===== config.mk =====
export PLATFORM = ihp-sg13g2
export DESIGN_NAME = queue_query_responder
export DESIGN_NICKNAME = d
export VERILOG_FILES = /design/src/rtl/queue_query_responder.sv
export SDC_FILE = /design/constraint.sdc
export NUM_CORES = 1
export LEC_CHECK = 0
export BUFFER_PORTS_ARGS = -buffer_cell sg13g2_buf_2
export CORE_MARGIN = 24
export CORE_UTILIZATION = 59
export CTS_CLUSTER_SIZE = 6
export DETAILED_ROUTE_END_ITERATION = 12
export GPL_ROUTABILITY_DRIVEN = 0
export MAX_ROUTING_LAYER = Metal4
export PLACE_DENSITY = 0.75
export SETUP_SLACK_MARGIN = 0.5
export SLEW_MARGIN = 10
export SYNTH_ARGS = -nofsm -noshare
export SYNTH_HDL_FRONTEND = slang
export SYNTH_SLANG_ARGS = --single-unit

===== constraint.sdc =====
create_clock -name clk -period 2.7 [get_ports clk]
set_input_delay 0.27 -clock clk [delete_from_list [all_inputs] [get_ports clk]]
set_output_delay 0.27 -clock clk [all_outputs]
set_load 0.02 [all_outputs]

===== src/rtl/queue_query_responder.sv =====
// queue_query_responder
//   Bounded circular queue (first-word fall-through) with a request/response
//   query port. A query reports array geometry of the queue contents
//   (LOW, HIGH, LEFT, RIGHT, SIZE, INCREMENT) or reads one element by index.
//   The query sees a snapshot of head and count taken in its accept cycle.
//
// Ports
//   clk, rst_n                  clock (rising edge), async active-low reset
//   flush                       synchronous clear of head/tail/count
//   push_valid/ready/data       append at tail
//   pop_valid/ready/data        remove from head, pop_data = mem[head]
//   qry_valid/ready/op/index    query request (op 0..7, index for READ)
//   rsp_valid/ready/data/err    registered query response, held until consumed
module queue_query_responder #(
  parameter int DATA_W = 32,
  parameter int DEPTH  = 16,
  parameter int ADDR_W = $clog2(DEPTH)
) (
  input  logic              clk,
  input  logic              rst_n,
  input  logic              flush,
  input  logic              push_valid,
  output logic              push_ready,
  input  logic [DATA_W-1:0] push_data,
  output logic              pop_valid,
  input  logic              pop_ready,
  output logic [DATA_W-1:0] pop_data,
  input  logic              qry_valid,
  output logic              qry_ready,
  input  logic [2:0]        qry_op,
  input  logic [ADDR_W:0]   qry_index,
  output logic              rsp_valid,
  input  logic              rsp_ready,
  output logic [31:0]       rsp_data,
  output logic              rsp_err
);

  // Bits of an element that fit in the 32-bit response.
  localparam int CW = (DATA_W < 32) ? DATA_W : 32;

  localparam logic [ADDR_W:0]   CNT_ONE  = (ADDR_W+1)'(1);
  localparam logic [ADDR_W:0]   CNT_FULL = (ADDR_W+1)'(DEPTH);
  localparam logic [ADDR_W-1:0] PTR_ONE  = ADDR_W'(1);

  localparam logic [2:0] OP_LOW   = 3'd0;
  localparam logic [2:0] OP_HIGH  = 3'd1;
  localparam logic [2:0] OP_LEFT  = 3'd2;
  localparam logic [2:0] OP_RIGHT = 3'd3;
  localparam logic [2:0] OP_SIZE  = 3'd4;
  localparam logic [2:0] OP_INCR  = 3'd5;
  localparam logic [2:0] OP_READ  = 3'd6;

  typedef enum logic [1:0] {
    IDLE    = 2'd0,
    CAPTURE = 2'd1,
    RESP    = 2'd2
  } state_t;

  logic [DATA_W-1:0] r_mem [DEPTH];
  logic [ADDR_W-1:0] r_head;
  logic [ADDR_W-1:0] r_tail;
  logic [ADDR_W:0]   r_count;

  state_t            r_state;
  logic [2:0]        r_op;
  logic [ADDR_W:0]   r_index;
  logic [ADDR_W-1:0] r_head_s;
  logic [ADDR_W:0]   r_count_s;
  logic              r_rsp_valid;
  logic [31:0]       r_rsp_data;
  logic              r_rsp_err;

  logic              w_push_fire;
  logic              w_pop_fire;
  logic [ADDR_W-1:0] w_rd_addr;
  logic [DATA_W-1:0] w_rd_data;
  logic [31:0]       w_n32;
  logic [31:0]       w_result;
  logic              w_err;

  // Push is blocked while a query is capturing so the snapshot slots stay intact.
  assign push_ready  = (r_count != CNT_FULL) && (r_state != CAPTURE);
  assign pop_valid   = (r_count != '0);
  assign pop_data    = r_mem[r_head];
  assign qry_ready   = (r_state == IDLE);
  assign rsp_valid   = r_rsp_valid;
  assign rsp_data    = r_rsp_data;
  assign rsp_err     = r_rsp_err;

  assign w_push_fire = push_valid & push_ready;
  assign w_pop_fire  = pop_valid & pop_ready;

  // Element storage; never cleared, flush only moves the pointers.
  always_ff @(posedge clk) begin
    if (w_push_fire && !flush) begin
      r_mem[r_tail] <= push_data;
    end
  end

  // Head/tail/count bookkeeping; flush overrides any push/pop in the same cycle.
  always_ff @(posedge clk or negedge rst_n) begin
    if (!rst_n) begin
      r_head  <= '0;
      r_tail  <= '0;
      r_count <= '0;
    end else if (flush) begin
      r_head  <= '0;
      r_tail  <= '0;
      r_count <= '0;
    end else begin
      if (w_push_fire) begin
        r_tail <= r_tail + PTR_ONE;
      end
      if (w_pop_fire) begin
        r_head <= r_head + PTR_ONE;
      end
      case ({w_push_fire, w_pop_fire})
        2'b10:   r_count <= r_count + CNT_ONE;
        2'b01:   r_count <= r_count - CNT_ONE;
        default: r_count <= r_count;
      endcase
    end
  end

  // Query result from the snapshot; the read address wraps modulo DEPTH.
  always_comb begin
    w_rd_addr = r_head_s + r_index[ADDR_W-1:0];
    w_rd_data = r_mem[w_rd_addr];
    w_n32     = 32'(r_count_s);
    w_result  = 32'd0;
    w_err     = 1'b0;
    case (r_op)
      OP_LOW:   w_result = 32'd0;
      OP_HIGH:  w_result = w_n32 - 32'd1;
      OP_LEFT:  w_result = 32'd0;
      OP_RIGHT: w_result = w_n32 - 32'd1;
      OP_SIZE:  w_result = w_n32;
      // LEFT (0) >= RIGHT (N-1) only when N <= 1.
      OP_INCR:  w_result = (r_count_s <= CNT_ONE) ? 32'd1 : 32'hFFFF_FFFF;
      OP_READ: begin
        if (r_index < r_count_s) begin
          w_result = 32'(w_rd_data[CW-1:0]);
        end else begin
          w_err = 1'b1;
        end
      end
      default:  w_err = 1'b1;
    endcase
  end

  // Query FSM: snapshot on accept, compute for one cycle, hold response until consumed.
  always_ff @(posedge clk or negedge rst_n) begin
    if (!rst_n) begin
      r_state     <= IDLE;
      r_op        <= 3'd0;
      r_index     <= '0;
      r_head_s    <= '0;
      r_count_s   <= '0;
      r_rsp_valid <= 1'b0;
      r_rsp_data  <= 32'd0;
      r_rsp_err   <= 1'b0;
    end else begin
      case (r_state)
        IDLE: begin
          if (qry_valid) begin
            r_op      <= qry_op;
            r_index   <= qry_index;
            r_head_s  <= r_head;
            r_count_s <= r_count;
            r_state   <= CAPTURE;
          end
        end
        CAPTURE: begin
          r_rsp_data  <= w_result;
          r_rsp_err   <= w_err;
          r_rsp_valid <= 1'b1;
          r_state     <= RESP;
        end
        RESP: begin
          if (rsp_ready) begin
            r_rsp_valid <= 1'b0;
            r_state     <= IDLE;
          end
        end
        default: begin
          r_rsp_valid <= 1'b0;
          r_state     <= IDLE;
        end
      endcase
    end
  end

endmodule


## After elaboration in Yosys (flattened, before gate mapping)

Memories as Yosys holds them, arrays and structs flattened.
Index checks and enable logic that the tools add are counted.

| cells by class | value |
|---|---|
| bitwise operators | 3 |
| equal/unequal tests | 14 |
| reduce and logical (&&, ||, !) cells | 14 |
| magnitude comparators | 2 |
| add/sub/neg operators | 6 |
| multiplexer cells | 18 |

Operators with widths:

| kind | number |
|---|---|
| $pmux W32 S4 | 1 |
| $mux W32 | 2 |
| $mux W4 | 4 |
| $pmux W5 S2 | 1 |
| $eq A3 B3 Y1 const B | 3 |
| $add A4 B1 Y4 const B | 2 |
| $eq A3 B2 Y1 const B | 2 |
| $pmux W2 S3 | 1 |
| $reduce_and A2 Y1 | 3 |
| $reduce_or A6 Y1 | 1 |
| $sub A5 B1 Y6 const B | 1 |
| $add A5 B1 Y5 const B | 1 |
| $le A5 B1 Y1 const B | 1 |
| $lt A5 B5 Y1 | 1 |
| $mux W5 | 1 |
| $ne A5 B5 Y1 const B | 1 |
| $reduce_bool A5 Y1 | 1 |
| $sub A5 B1 Y5 const B | 1 |
| $add A4 B4 Y4 | 1 |
| $eq A2 B1 Y1 const B | 2 |
| $eq A2 B2 Y1 const B | 2 |
| $mux W1 | 4 |
| $mux W2 | 2 |
| $ne A2 B2 Y1 const B | 2 |
| other kinds (13) | 16 |

| storage, ports and cells | value |
|---|---|
| memories | 1 |
| RAM bits | 512 |
| register bits | 66 |
| word-level logic and storage cells | 69 |

Memories:

| name | depth | bits a word | rd ports | clocked after Yosys merged registers in | write ports | RTL line | source |
|---|---|---|---|---|---|---|---|
| r_mem | 16 | 32 | 2 | 0 | 1 | 59 | `logic [DATA_W-1:0] r_mem [DEPTH];` |

## Logic depth before layout (Yosys ltp)

Gate-level depths: netlist of run 1.

| depth | value |
|---|---|
| depth after elaboration | 6 |
| mapped depth | 10 |
| gate-level depth less buffers | 6 |

## Least setup slack after synthesis of run 1

Ideal clock, no wire load.

| timing | value |
|---|---|
| path kind | flip-flop to output port |
| start point | reg r_head[0] |
| end point | out pop_data[10] |
| cell stages (with the launch flop) | 6 |
| arrival time | 1.213 ns |
| setup slack | 1.217 ns |
| path through | dfrbpq_1 buf_1 buf_2 buf_2 mux4_1 mux4_1 |

| between the ends | value |
|---|---|
| longest elaborated chain between the ends | 1 |

Ends and longest elaborated chain:

| what | RTL line | source |
|---|---|---|
| from (decl) | 60 | `logic [ADDR_W-1:0] r_head;` |
| from (signal assigned) | 115 | `r_head <= r_head + PTR_ONE;` |
| $mem_v2 Z16 W32 | -- |  |
| to (decl) | 27 | `output logic [DATA_W-1:0] pop_data,` |

No other way between the ends.

## Final worst setup path of run 1

| timing | value |
|---|---|
| start point | reg r_head[3] |
| end point | out pop_data[0] |

The elaborated chain is that of the path after synthesis.

==> summary.md, run 1 <==
| Metric | Value |
|---|---|
| Status | `complete, but fails checks` |
| Failing checks | `fanout limit` |
| Synth area leader | `dfrbpq_1` |
| Slew Limit Fails | `0` |
| Syn Inst Count | `2,316` |
| Clock Skews | `0.0105 ns` |
| Leakage | `2.38 uW` |
| Top Ports | `116` |
| Clock Path Buffers | `3` |
| Wl on Metal2 | `60,800 um` |
| Drt via density | `6.52` |
| Tcrit/Tclk final | `0.772` |
| Register area share after synthesis | `0.489` |
| Die Y-Extent | `361 um` |
| Non-Filler Instances | `3,123` |
| Critical path fanouts, max | `8` |
| DPL Wire Length | `86,500 um` |
| Post-route ant nets | `0` |
| Num tapcells | `0` |
| # setup viols final | `0` |
| I/O Buffers | `115` |
| Die ar. | `0.130 mm2` |
| Utilization after layout | `0.696` |
| Most instantiated cells after synthesis | `mux2_1, dfrbpq_1, inv_1, mux4_1, buf_1` |
| RSZ-0062 raised after global routing | `yes` |
| Startpoint Class | `flip-flop` |
| Routed vias | `20,400` |
| Fillers | `3,958` |
| Cell area after layout | `0.0675 mm2` |
| Metal4 wire length | `3160 um` |
| Vias in the first global route | `21,700` |
| Crit path from | `r_head[3]` |
| Ys Warns | `1` |
| Drt total wl | `118,000 um` |
| Hold WS | `0.122 ns` |
| Top cell type's share of synthesized area | `0.489` |
| DRC viols | `0` |
| Register area | `0.0283 mm2` |
| 1st-iter DRT viols | `1,174` |
| CP endpoint | `pop_data[0]` |
| Share of layout cells above drive strength 1 | `0.110` |
| Placed cell count | `2,990` |
| Die width | `361 um` |
| Htree depth | `4` |
| Most frequent cell after synthesis | `mux2_1` |
| Worst-Skew Late Latency | `0.35 ns` |
| Detailed Routing Iterations Pass 1 | `5` |
| CTS buffer count | `114` |
| Reg2Reg Depth | `8` |
| Max transition margin | `0.756` |
| Ranking of synthesized cells by area | `dfrbpq_1, mux4_1, mux2_1` |
| CTS sink cnt | `578` |
| Clock slew at the register clock pins of the worst setup and hold paths | `0.02 ns` |
| Critical R2R Launch | `r_count_s[1]` |
| Max-fanout violation count | `1` |
| Synth Register Bits | `578` |
| Max rail drop VDD | `8.23 mV` |
| Final nets | `3,156` |
| Synth cell types | `37` |
| Routed Metal3 length | `53,800 um` |
| Tmin final | `2.08 ns` |
| Crit end category | `output pin` |
| Reg2reg setup slack | `0.67 ns` |
| Hold Vio Cnt, Final | `0` |
| GRT Resource Usage Total | `0.159` |
| Core area | `0.0970 mm2` |
| Site Rows | `82` |
| Critical path type | `reg -> out` |
| Cell Pwr Density | `527 mW/mm2` |
| WP data required | `2.43 ns` |
| Syn Area/Cell | `25.0 um2` |
| Syn-to-layout area delta | `16.7%` |
| Startpoint of the worst hold path | `qry_index[4]` |
| First-pass GRT wire length | `175,000 um` |
| Area of the multi-input gates | `0.0244 mm2` |
| CTS tree | `done` |
| HP Class | `in -> reg` |
| Initial Util | `0.596` |
| Root buf cell | `buf_16` |
| Worst-Margin Slew | `0.613 ns` |
| Antenna Cells | `0` |
| Dpl cell area | `0.0615 mm2` |
| Max cap viols | `0` |
| Grt total ovfl | `0` |
| Post-Syn Area | `0.0578 mm2` |
| Largest net degree at the start of global routing | `17` |
| Initial antenna violation count | `0` |
| Synth Flop Type | `dfrbpq_1` |
| Top Metal Used | `Metal4` |
| Routed length per instance | `37.7 um` |
| Max Freq | `480 MHz` |
| Worst Path Arrival | `1.81 ns` |
| Worst R2R End | `rsp_data[15]` |
| Setup TNS | `0 ns` |
[stage by stage]
| step | setup slack [ns] | total power [uW] |
|---|---|---|
| after floorplan | 1.22 | 23300 |
| after global placement | 0.729 | 25500 |
| after detailed placement | 0.639 | 25700 |
| after CTS | 0.496 | 35600 |
| after global routing | 0.441 | 36600 |
| final | 0.615 | 35600 |
[logic make-up (layout without fill, tap and decap cells)]
| kind of cell | Yosys count | in the layout | synth area share |
|---|---|---|---|
| AOI/OAI and AO/OA | 111 | 111 | 0.0197 |
| xor gates and xnor gates | 22 | 22 | 0.00552 |
| buffers and inverters | 546 | 842 | 0.0891 |
| DFF | 578 | 578 | 0.489 |
| muxes | 858 | 858 | 0.365 |
| other | 1 | 512 | 0.000125 |
| and+or+nand+nor | 200 | 200 | 0.0307 |
[power breakdown]
group / internal (uW) / total, uW / switching [uW]
registers: 13400 / 14200 / 770
logic: 6930 / 11500 / 4560
clock network: 6910 / 9910 / 2990
total: 27300 / 35600 / 8320
[flip-flops by register name (all words and copies together), names as in the netlist]
signal / count
r_head: 4
r_count: 5
r_mem: 512
r_tail: 4
r_head_s: 4
rsp_data: 32
r_state: 2
r_op: 3
r_index: 5
r_count_s: 5
rsp_err: 1
rsp_valid: 1
[worst min path at each step]
stage	end	slack, ns	cells after the start
after CTS	r_tail[2]	0.06	2
after global placement	r_count_s[1]	0.29	2
final	r_index[4]	0.12	2
after global routing	r_mem[5][22]	0.06	2
after floorplan	r_head_s[3]	0.29	2
after detailed placement	r_count_s[1]	0.29	2
[cell usage in the layout (no fill, tap or decap), types with 2 or more instances in the layout]
master	count
dfrbpq_1	577
xor2_1	8
inv_1	288
mux4_1	279
buf_16	129
nand2b_1	6
nand3_1	10
buf_8	9
buf_4	17
nor2b_2	2
buf_2	174
a21o_1	5
nor4_1	2
nor2b_1	11
nor4_2	5
mux2_1	579
nand2_1	33
a21oi_1	38
and3_1	3
a22oi_1	30
and2_1	4
o21ai_1	27
nor2_1	51
tiehi	512
a221oi_1	10
xnor2_1	14
nor3_1	58
buf_1	224
or2_1	7
nand4_1	2
[worst max-delay path: stages (launching register included)]
cell	delay, ns
dfrbpq_1	0.24
inv_1	0.22
buf_1	0.31
buf_4	0.28
mux4_1	0.30
buf_2	0.12
[final cells by class]
cell class / count / share of cell area
Inverter: 288 / 0.0232
Sequential cell: 578 / 0.420
Clock inverter: 1 / 0.000161
Tie cell: 512 / 0.0551
Timing Repair Buffer: 424 / 0.0543
Clock buffer: 129 / 0.0867
Multi-Input combinational cell: 1191 / 0.361
[metal layers]
metal	up-vias	global-route usage
Metal1	10100	-
Metal2	9755	0.277
Metal3	490	0.191
Metal4	0	0.00182
Metal5	-	-
[timing repair]
action,in CTS,in global routing
gates resized for setup,18,14
hold buffers,0,0
setup buffers,0,3
cloned,0,0
pin swaps,0,2
endpoints found under the setup margin,28,32
Power figures use the tool's default switching activity.
==> inputs of run 2 (changes only) <==
==> constraint.sdc (replaced) <==
create_clock -name clk -period 2.16 [get_ports clk]
set_input_delay 0.216 -clock clk [delete_from_list [all_inputs] [get_ports clk]]
set_output_delay 0.216 -clock clk [all_outputs]
set_load 0.02 [all_outputs]
==> run 2 against run 1 <==
Against the previous run: the run still ends with fanout limit unresolved; largest power group unchanged; largest cell class unchanged; global-route usage grew 0.40 points; via count grew 3.4%; combinational power grew 41%; setup slack lost 0.37 ns; core utilization grew 3.8 points.
==> summary.md, run 2 (synthesis results as in run 1) <==
| Metric | Value |
|---|---|
| Status | `complete, but fails checks` |
| Failing checks | `fanout limit` |
| Post-route ant nets | `0` |
| Tcrit/Tclk final | `0.886` |
| Antenna Cells | `0` |
| CTS buffer count | `114` |
| HP Class | `in -> reg` |
| Root buf cell | `buf_16` |
| Setup TNS | `0 ns` |
| GRT Resource Usage Total | `0.163` |
| Area of the multi-input gates | `0.0244 mm2` |
| Critical path fanouts, max | `7` |
| I/O Buffers | `115` |
| Die ar. | `0.130 mm2` |
| Max cap viols | `0` |
| Clock slew at the register clock pins of the worst setup and hold paths | `0.02 ns` |
| Site Rows | `82` |
| Clock Path Buffers | `3` |
| Routed length per instance | `37.5 um` |
| Die Y-Extent | `361 um` |
| Syn-to-layout area delta | `23.1%` |
| Drt via density | `6.49` |
| Metal2 GRT Util | `0.288` |
| CTS sink cnt | `578` |
| Htree depth | `4` |
| Leakage | `2.26 uW` |
| Max transition margin | `0.847` |
| RSZ-0062 raised after global routing | `yes` |
| Worst-Margin Slew | `0.384 ns` |
| Die width | `361 um` |
| Metal4 Use GR | `0.00554` |
| Max reg flops | `512` |
| Core area | `0.0970 mm2` |
| Startpoint Class | `flip-flop` |
| 1st-iter DRT viols | `1,232` |
| Routed vias | `21,100` |
| Placed cell count | `3,020` |
| DRC viols | `0` |
| Initial Util | `0.596` |
| Cell Pwr Density | `651 mW/mm2` |
| Register area | `0.0283 mm2` |
| WP data required | `1.94 ns` |
| Drt total wl | `122,000 um` |
| Tmin final | `1.91 ns` |
| Largest Register | `r_mem` |
| Share of layout cells above drive strength 1 | `0.165` |
| Fillers | `3,640` |
| Final nets | `3,279` |
| Max-fanout violation count | `1` |
| First-pass GRT wire length | `179,000 um` |
| CTS tree | `done` |
| Vias in the first global route | `22,200` |
| Worst-Skew Late Latency | `0.35 ns` |
| # setup viols final | `0` |
| Detailed Routing Iterations Pass 1 | `5` |
| Top Ports | `116` |
| Non-Filler Instances | `3,246` |
| Largest net degree at the start of global routing | `17` |
| Hold Vio Cnt, Final | `0` |
| Initial antenna violation count | `0` |
| Commonest cells after routing, fill and taps aside | `mux2_1, dfrbpq_1, tiehi` |
| Max Freq | `523 MHz` |
| Clock Skews | `0.00988 ns` |
| Critical path type | `reg -> out` |
| Num tapcells | `0` |
| Most Crowded Layer GR | `Metal2` |
| Grt total ovfl | `0` |
| Crit end category | `output pin` |
| Most common cell after layout, fill and taps aside | `mux2_1` |
| Worst Path Arrival | `1.70 ns` |
| Max rail drop VDD | `22.2 mV` |
| Metal3 usage | `0.189` |
| DPL Wire Length | `86,600 um` |
| Slew Limit Fails | `0` |
run 2: cell types whose count changed in the layout (fill, tap and decap cells not counted), moves of 2 or more:
cell | previous run | this run
dfrbpq_1 | 577 | 564
buf_16 | 129 | 156
nand2_1 | 33 | 20
nor2b_1 | 11 | 9
mux2_2 | 0 | 2
inv_1 | 288 | 286
buf_4 | 17 | 76
nand2_2 | 1 | 14
dlygate4sd3_1 | 0 | 5
buf_8 | 9 | 84
nor2b_2 | 2 | 4
buf_1 | 224 | 181
mux2_1 | 579 | 577
dfrbpq_2 | 1 | 14
run 2: power breakdown:
group | total [uW] | internal, uW | switching [uW]
combinational | 16200 | 10200 | 6090
clock | 12400 | 8640 | 3730
sequential | 17800 | 16800 | 942
run 2: cell type report:
type	count	area share
Clock buffer	129	0.0822
Tie cell	512	0.0522
Timing Repair Buffer	547	0.102
Multi-Input combinational cell	1191	0.343
Sequential cell	578	0.398
Clock inverter	1	0.000153
Inverter	288	0.0221
run 2: what timing repair did:
| action | in CTS | in global routing |
|---|---|---|
| pin swaps | 28 | 13 |
| resized for setup | 253 | 99 |
| hold buffers | 4 | 1 |
| endpoints found under the hold margin | 7 | 1 |
| cloned | 0 | 0 |
| setup endpoints to repair | 511 | 428 |
| setup buffers | 68 | 23 |
run 2: path summary, 6_finish.rpt:
check,start,end,slack [ns],cells after the start
worst max-delay path,r_head[2],pop_data[1],0.25,7
worst max register to register,r_state[0],r_mem[0][3],0.57,10
worst min register to register,r_count_s[1],r_count_s[1],0.31,2
max in group asynchronous,rst_n,r_op[2],1.31,4
worst min-delay path,qry_index[4],r_index[4],0.07,2
min in group asynchronous,rst_n,rsp_data[0],0.15,1
run 2: per-stage QoR:
stage	area [um2]	hold slack (ns)	setup WS, ns	total power [uW]	util
after floorplan	61600	0.288	0.731	29100	-
after global placement	62000	0.287	0.148	32100	0.639
after detailed placement	62000	0.287	0.0775	32300	0.639
after CTS	70200	0.00174	0.251	45700	0.724
after global routing	71200	0.00318	0.134	47700	0.734
final	71200	0.0654	0.247	46400	0.734
run 2: worst max-delay path, stage by stage (launching register included):
cell and delay, ns:
dfrbpq_2 0.25, buf_2 0.12, buf_8 0.08, mux2_1 0.13
a221oi_1 0.14, or2_1 0.15, a221oi_1 0.30, buf_2 0.19
run 2: layer usage:
metal | vias up | wire (um)
Metal1 | 10400 | -
Metal2 | 10100 | 63400
Metal3 | 579 | 53900
Metal4 | 0 | 4410
Metal5 | - | 0
==> inputs of run 3 (changes only) <==
--- a/config.mk
+++ b/config.mk
@@ -8,6 +8,7 @@
 export BUFFER_PORTS_ARGS = -buffer_cell sg13g2_buf_2
 export CORE_MARGIN = 24
 export CORE_UTILIZATION = 59
+export CTS_BUF_LIST = sg13g2_buf_4 sg13g2_buf_8 sg13g2_buf_16
 export CTS_CLUSTER_SIZE = 6
 export DETAILED_ROUTE_END_ITERATION = 12
 export GPL_ROUTABILITY_DRIVEN = 0
==> constraint.sdc (replaced) <==
create_clock -name clk -period 2.16 [get_ports clk]
set_input_delay 0.54 -clock clk [delete_from_list [all_inputs] [get_ports clk]]
set_output_delay 0.54 -clock clk [all_outputs]
set_load 0.02 [all_outputs]
==> run 3 against run 2 <==
Against the previous run: core utilization increased by 0.81 points; largest power group unchanged; cell count is 0.59% higher; sequential share of layout area down 0.43 points; largest cell class unchanged; die area unchanged; worst hold slack gained 0.25 ns; the flow still finishes with violations (fanout limit); first-iteration DRC count rose by 0.57%; design area grew 1.1%; power rose by 1.8%; combinational power rose by 5%; critical path depth is the same; clock skew rose by 0.0040 ns.
==> summary.md, run 3 (synthesis results as in run 1) <==
| Metric | Value |
|---|---|
| Reg2reg setup slack | `0.45 ns` |
| Site Rows | `82` |
| Dpl ws | `0.138 ns` |
| Clock Path Buffers | `3` |
| Pint | `36,200 uW` |
| Reg2Reg Depth | `12` |
| Max cap viols | `0` |
| Routed Metal3 length | `54,700 um` |
| Clock power frac | `0.263` |
| 1st-iter DRT viols | `1,239` |
| Leakage | `2.24 uW` |
| Clock slew at the register clock pins of the worst setup and hold paths | `0.02 ns` |
| I/O Buffers | `115` |
| WP data required | `1.62 ns` |
| Setup TNS | `0 ns` |
| CTS sink cnt | `578` |
| Flop pwr share | `0.376` |
| Max rail drop VDD | `8.98 mV` |
| Drt via density | `6.50` |
| Detailed Routing Iterations Pass 1 | `5` |
| Hold Vio Cnt, Final | `0` |
| CP max stage delay | `0.24 ns` |
| Critical R2R Launch | `r_count[3]` |
| Worst-path cell chain | `buf_2 > buf_8 > buf_8 > mux4_1 > nor2b_1 > a221oi_1 > buf_2` |
| Top Ports | `116` |
| Critical path fanouts, max | `6` |
| Critical path type | `reg -> out` |
| Final nets | `3,298` |
| Die ar. | `0.130 mm2` |
| Total Power | `47,200 uW` |
| Metal4 wire length | `4700 um` |
| Max reg flops | `512` |
| Max Freq | `479 MHz` |
| Tmin final | `2.09 ns` |
| Cts hold-fix bufs | `0` |
| Vias in the first global route | `22,200` |
| Num tapcells | `0` |
| First-pass GRT wire length | `180,000 um` |
| Commonest cells after routing, fill and taps aside | `mux2_1, dfrbpq_1, tiehi` |
| Crit path from | `r_head[0]` |
| Antenna Cells | `0` |
| Drt total wl | `124,000 um` |
| CP endpoint | `pop_data[21]` |
| Post-route ant nets | `0` |
| Crit-path slowest cell | `a221oi_1` |
| Routed vias | `21,200` |
| Share of layout cells above drive strength 1 | `0.170` |
| GRT Resource Usage Total | `0.165` |
| Wl on Metal2 | `64,400 um` |
| Worst-Margin Slew | `0.563 ns` |
| Crit end category | `output pin` |
| Root buf cell | `buf_16` |
| Combinational Power Share | `0.361` |
| Grt total ovfl | `0` |
| CTS tree | `done` |
| # setup viols final | `0` |
| Die width | `361 um` |
| CTS buffer count | `114` |
| Initial antenna violation count | `0` |
| Worst-Skew Late Latency | `0.36 ns` |
| Routed length per instance | `37.9 um` |
| Syn-to-layout area delta | `24.5%` |
| DRC viols | `0` |
| RSZ-0062 raised after global routing | `yes` |
| DPL Wire Length | `88,100 um` |
| Failing checks | `fanout limit` |
| Tcrit/Tclk final | `0.966` |
| Htree depth | `4` |
| Startpoint Class | `flip-flop` |
| HP Class | `reg -> reg` |
| Worst R2R End | `r_mem[14][26]` |
| Largest Register | `r_mem` |
| Worst Path Arrival | `1.55 ns` |
| Clock Skews | `0.0139 ns` |
| Most common cell after layout, fill and taps aside | `mux2_1` |
| P_sw | `11,000 uW` |
| Status | `complete, but fails checks` |
| Largest net degree at the start of global routing | `17` |
| Sw Share | `0.234` |
| Slew Limit Fails | `0` |
| Max-fanout violation count | `1` |
| Cell Pwr Density | `655 mW/mm2` |
| Initial Util | `0.596` |
| Max transition margin | `0.775` |
| Die Y-Extent | `361 um` |
| Final worst slack | `0.0745 ns` |
| Hold WS | `0.316 ns` |
| Core area | `0.0970 mm2` |
## run 3: changes by cell type in the layout (fill, tap and decap cells not counted)
cell,before,now
buf_16,156,171
buf_8,84,93
buf_1,181,187
buf_4,76,71
dlygate4sd3_1,5,0
nand2_1,20,25
nand2_2,14,9
nor3_1,58,55
nor3_2,1,4
a21oi_1,37,35
a21oi_2,2,4
buf_2,174,173
dfrbpq_1,564,563
dfrbpq_2,14,15
## run 3: power groups by stage
stage / Clock, uW / Combinational (uW) / Sequential (uW)
global route: 12800 / 17700 / 17900
detailed placement: 0 / 14500 / 17800
floorplan: 0 / 11600 / 17500
finish: 12400 / 17000 / 17700
global placement: 0 / 14400 / 17800
CTS: 12400 / 15800 / 17700
## run 3: layout make-up
cell class | instances | area, um2
tie cells | 512 | 3720
repair buffers | 566 | 8060
multi-input cells | 1191 | 24500
clock inverters | 1 | 10.9
flip-flops and latches | 578 | 28300
fillers | 3531 | 25000
clock buffers | 129 | 5850
inverters | 288 | 1570
## run 3: critical path, delay by kind of cell, from the launching register on
family          cells  cell delay (ns)
buf+inv             4             0.48
compound gates      1             0.24
flops               1             0.21
mux                 1             0.20
simple gates        1             0.05
## run 3: routing by layer
metal | track usage | share of wire | vias to the layer above
Metal4 | 0.00602 | 0.038 | 0
Metal5 | - | 0 | -
Metal2 | 0.288 | 0.52 | 10200
Metal3 | 0.194 | 0.44 | 628
Metal1 | - | - | 10400
## run 3: per-stage QoR
step	cells	area, um2	utilization
finish	3265	72000	0.742
global route	3265	72000	0.742
CTS	3217	70100	0.723
detailed placement	3027	62000	0.640
global placement	3027	62000	0.640
floorplan	2827	61600	-
## run 3: worst min path at each step
stage             startpoint      endpoint  slack [ns]  depth (start not counted)
3_3_place_gp    r_count_s[1]  r_count_s[1]        0.29                          2
4_1_cts          r_head_s[3]   r_head_s[3]        0.32                          2
3_5_place_dp    r_count_s[1]  r_count_s[1]        0.30                          2
6_report         r_head_s[3]   r_head_s[3]        0.32                          2
5_1_grt        push_data[27]  r_mem[7][27]        0.30                          2
2_1_floorplan    r_head_s[3]   r_head_s[3]        0.29                          2
## run 3: timing repair
action,4_1_cts,5_1_grt
gates resized for setup,223,187
endpoints found under the setup margin,345,437
pin swaps,22,28
cloned,0,0
setup buffers,60,48
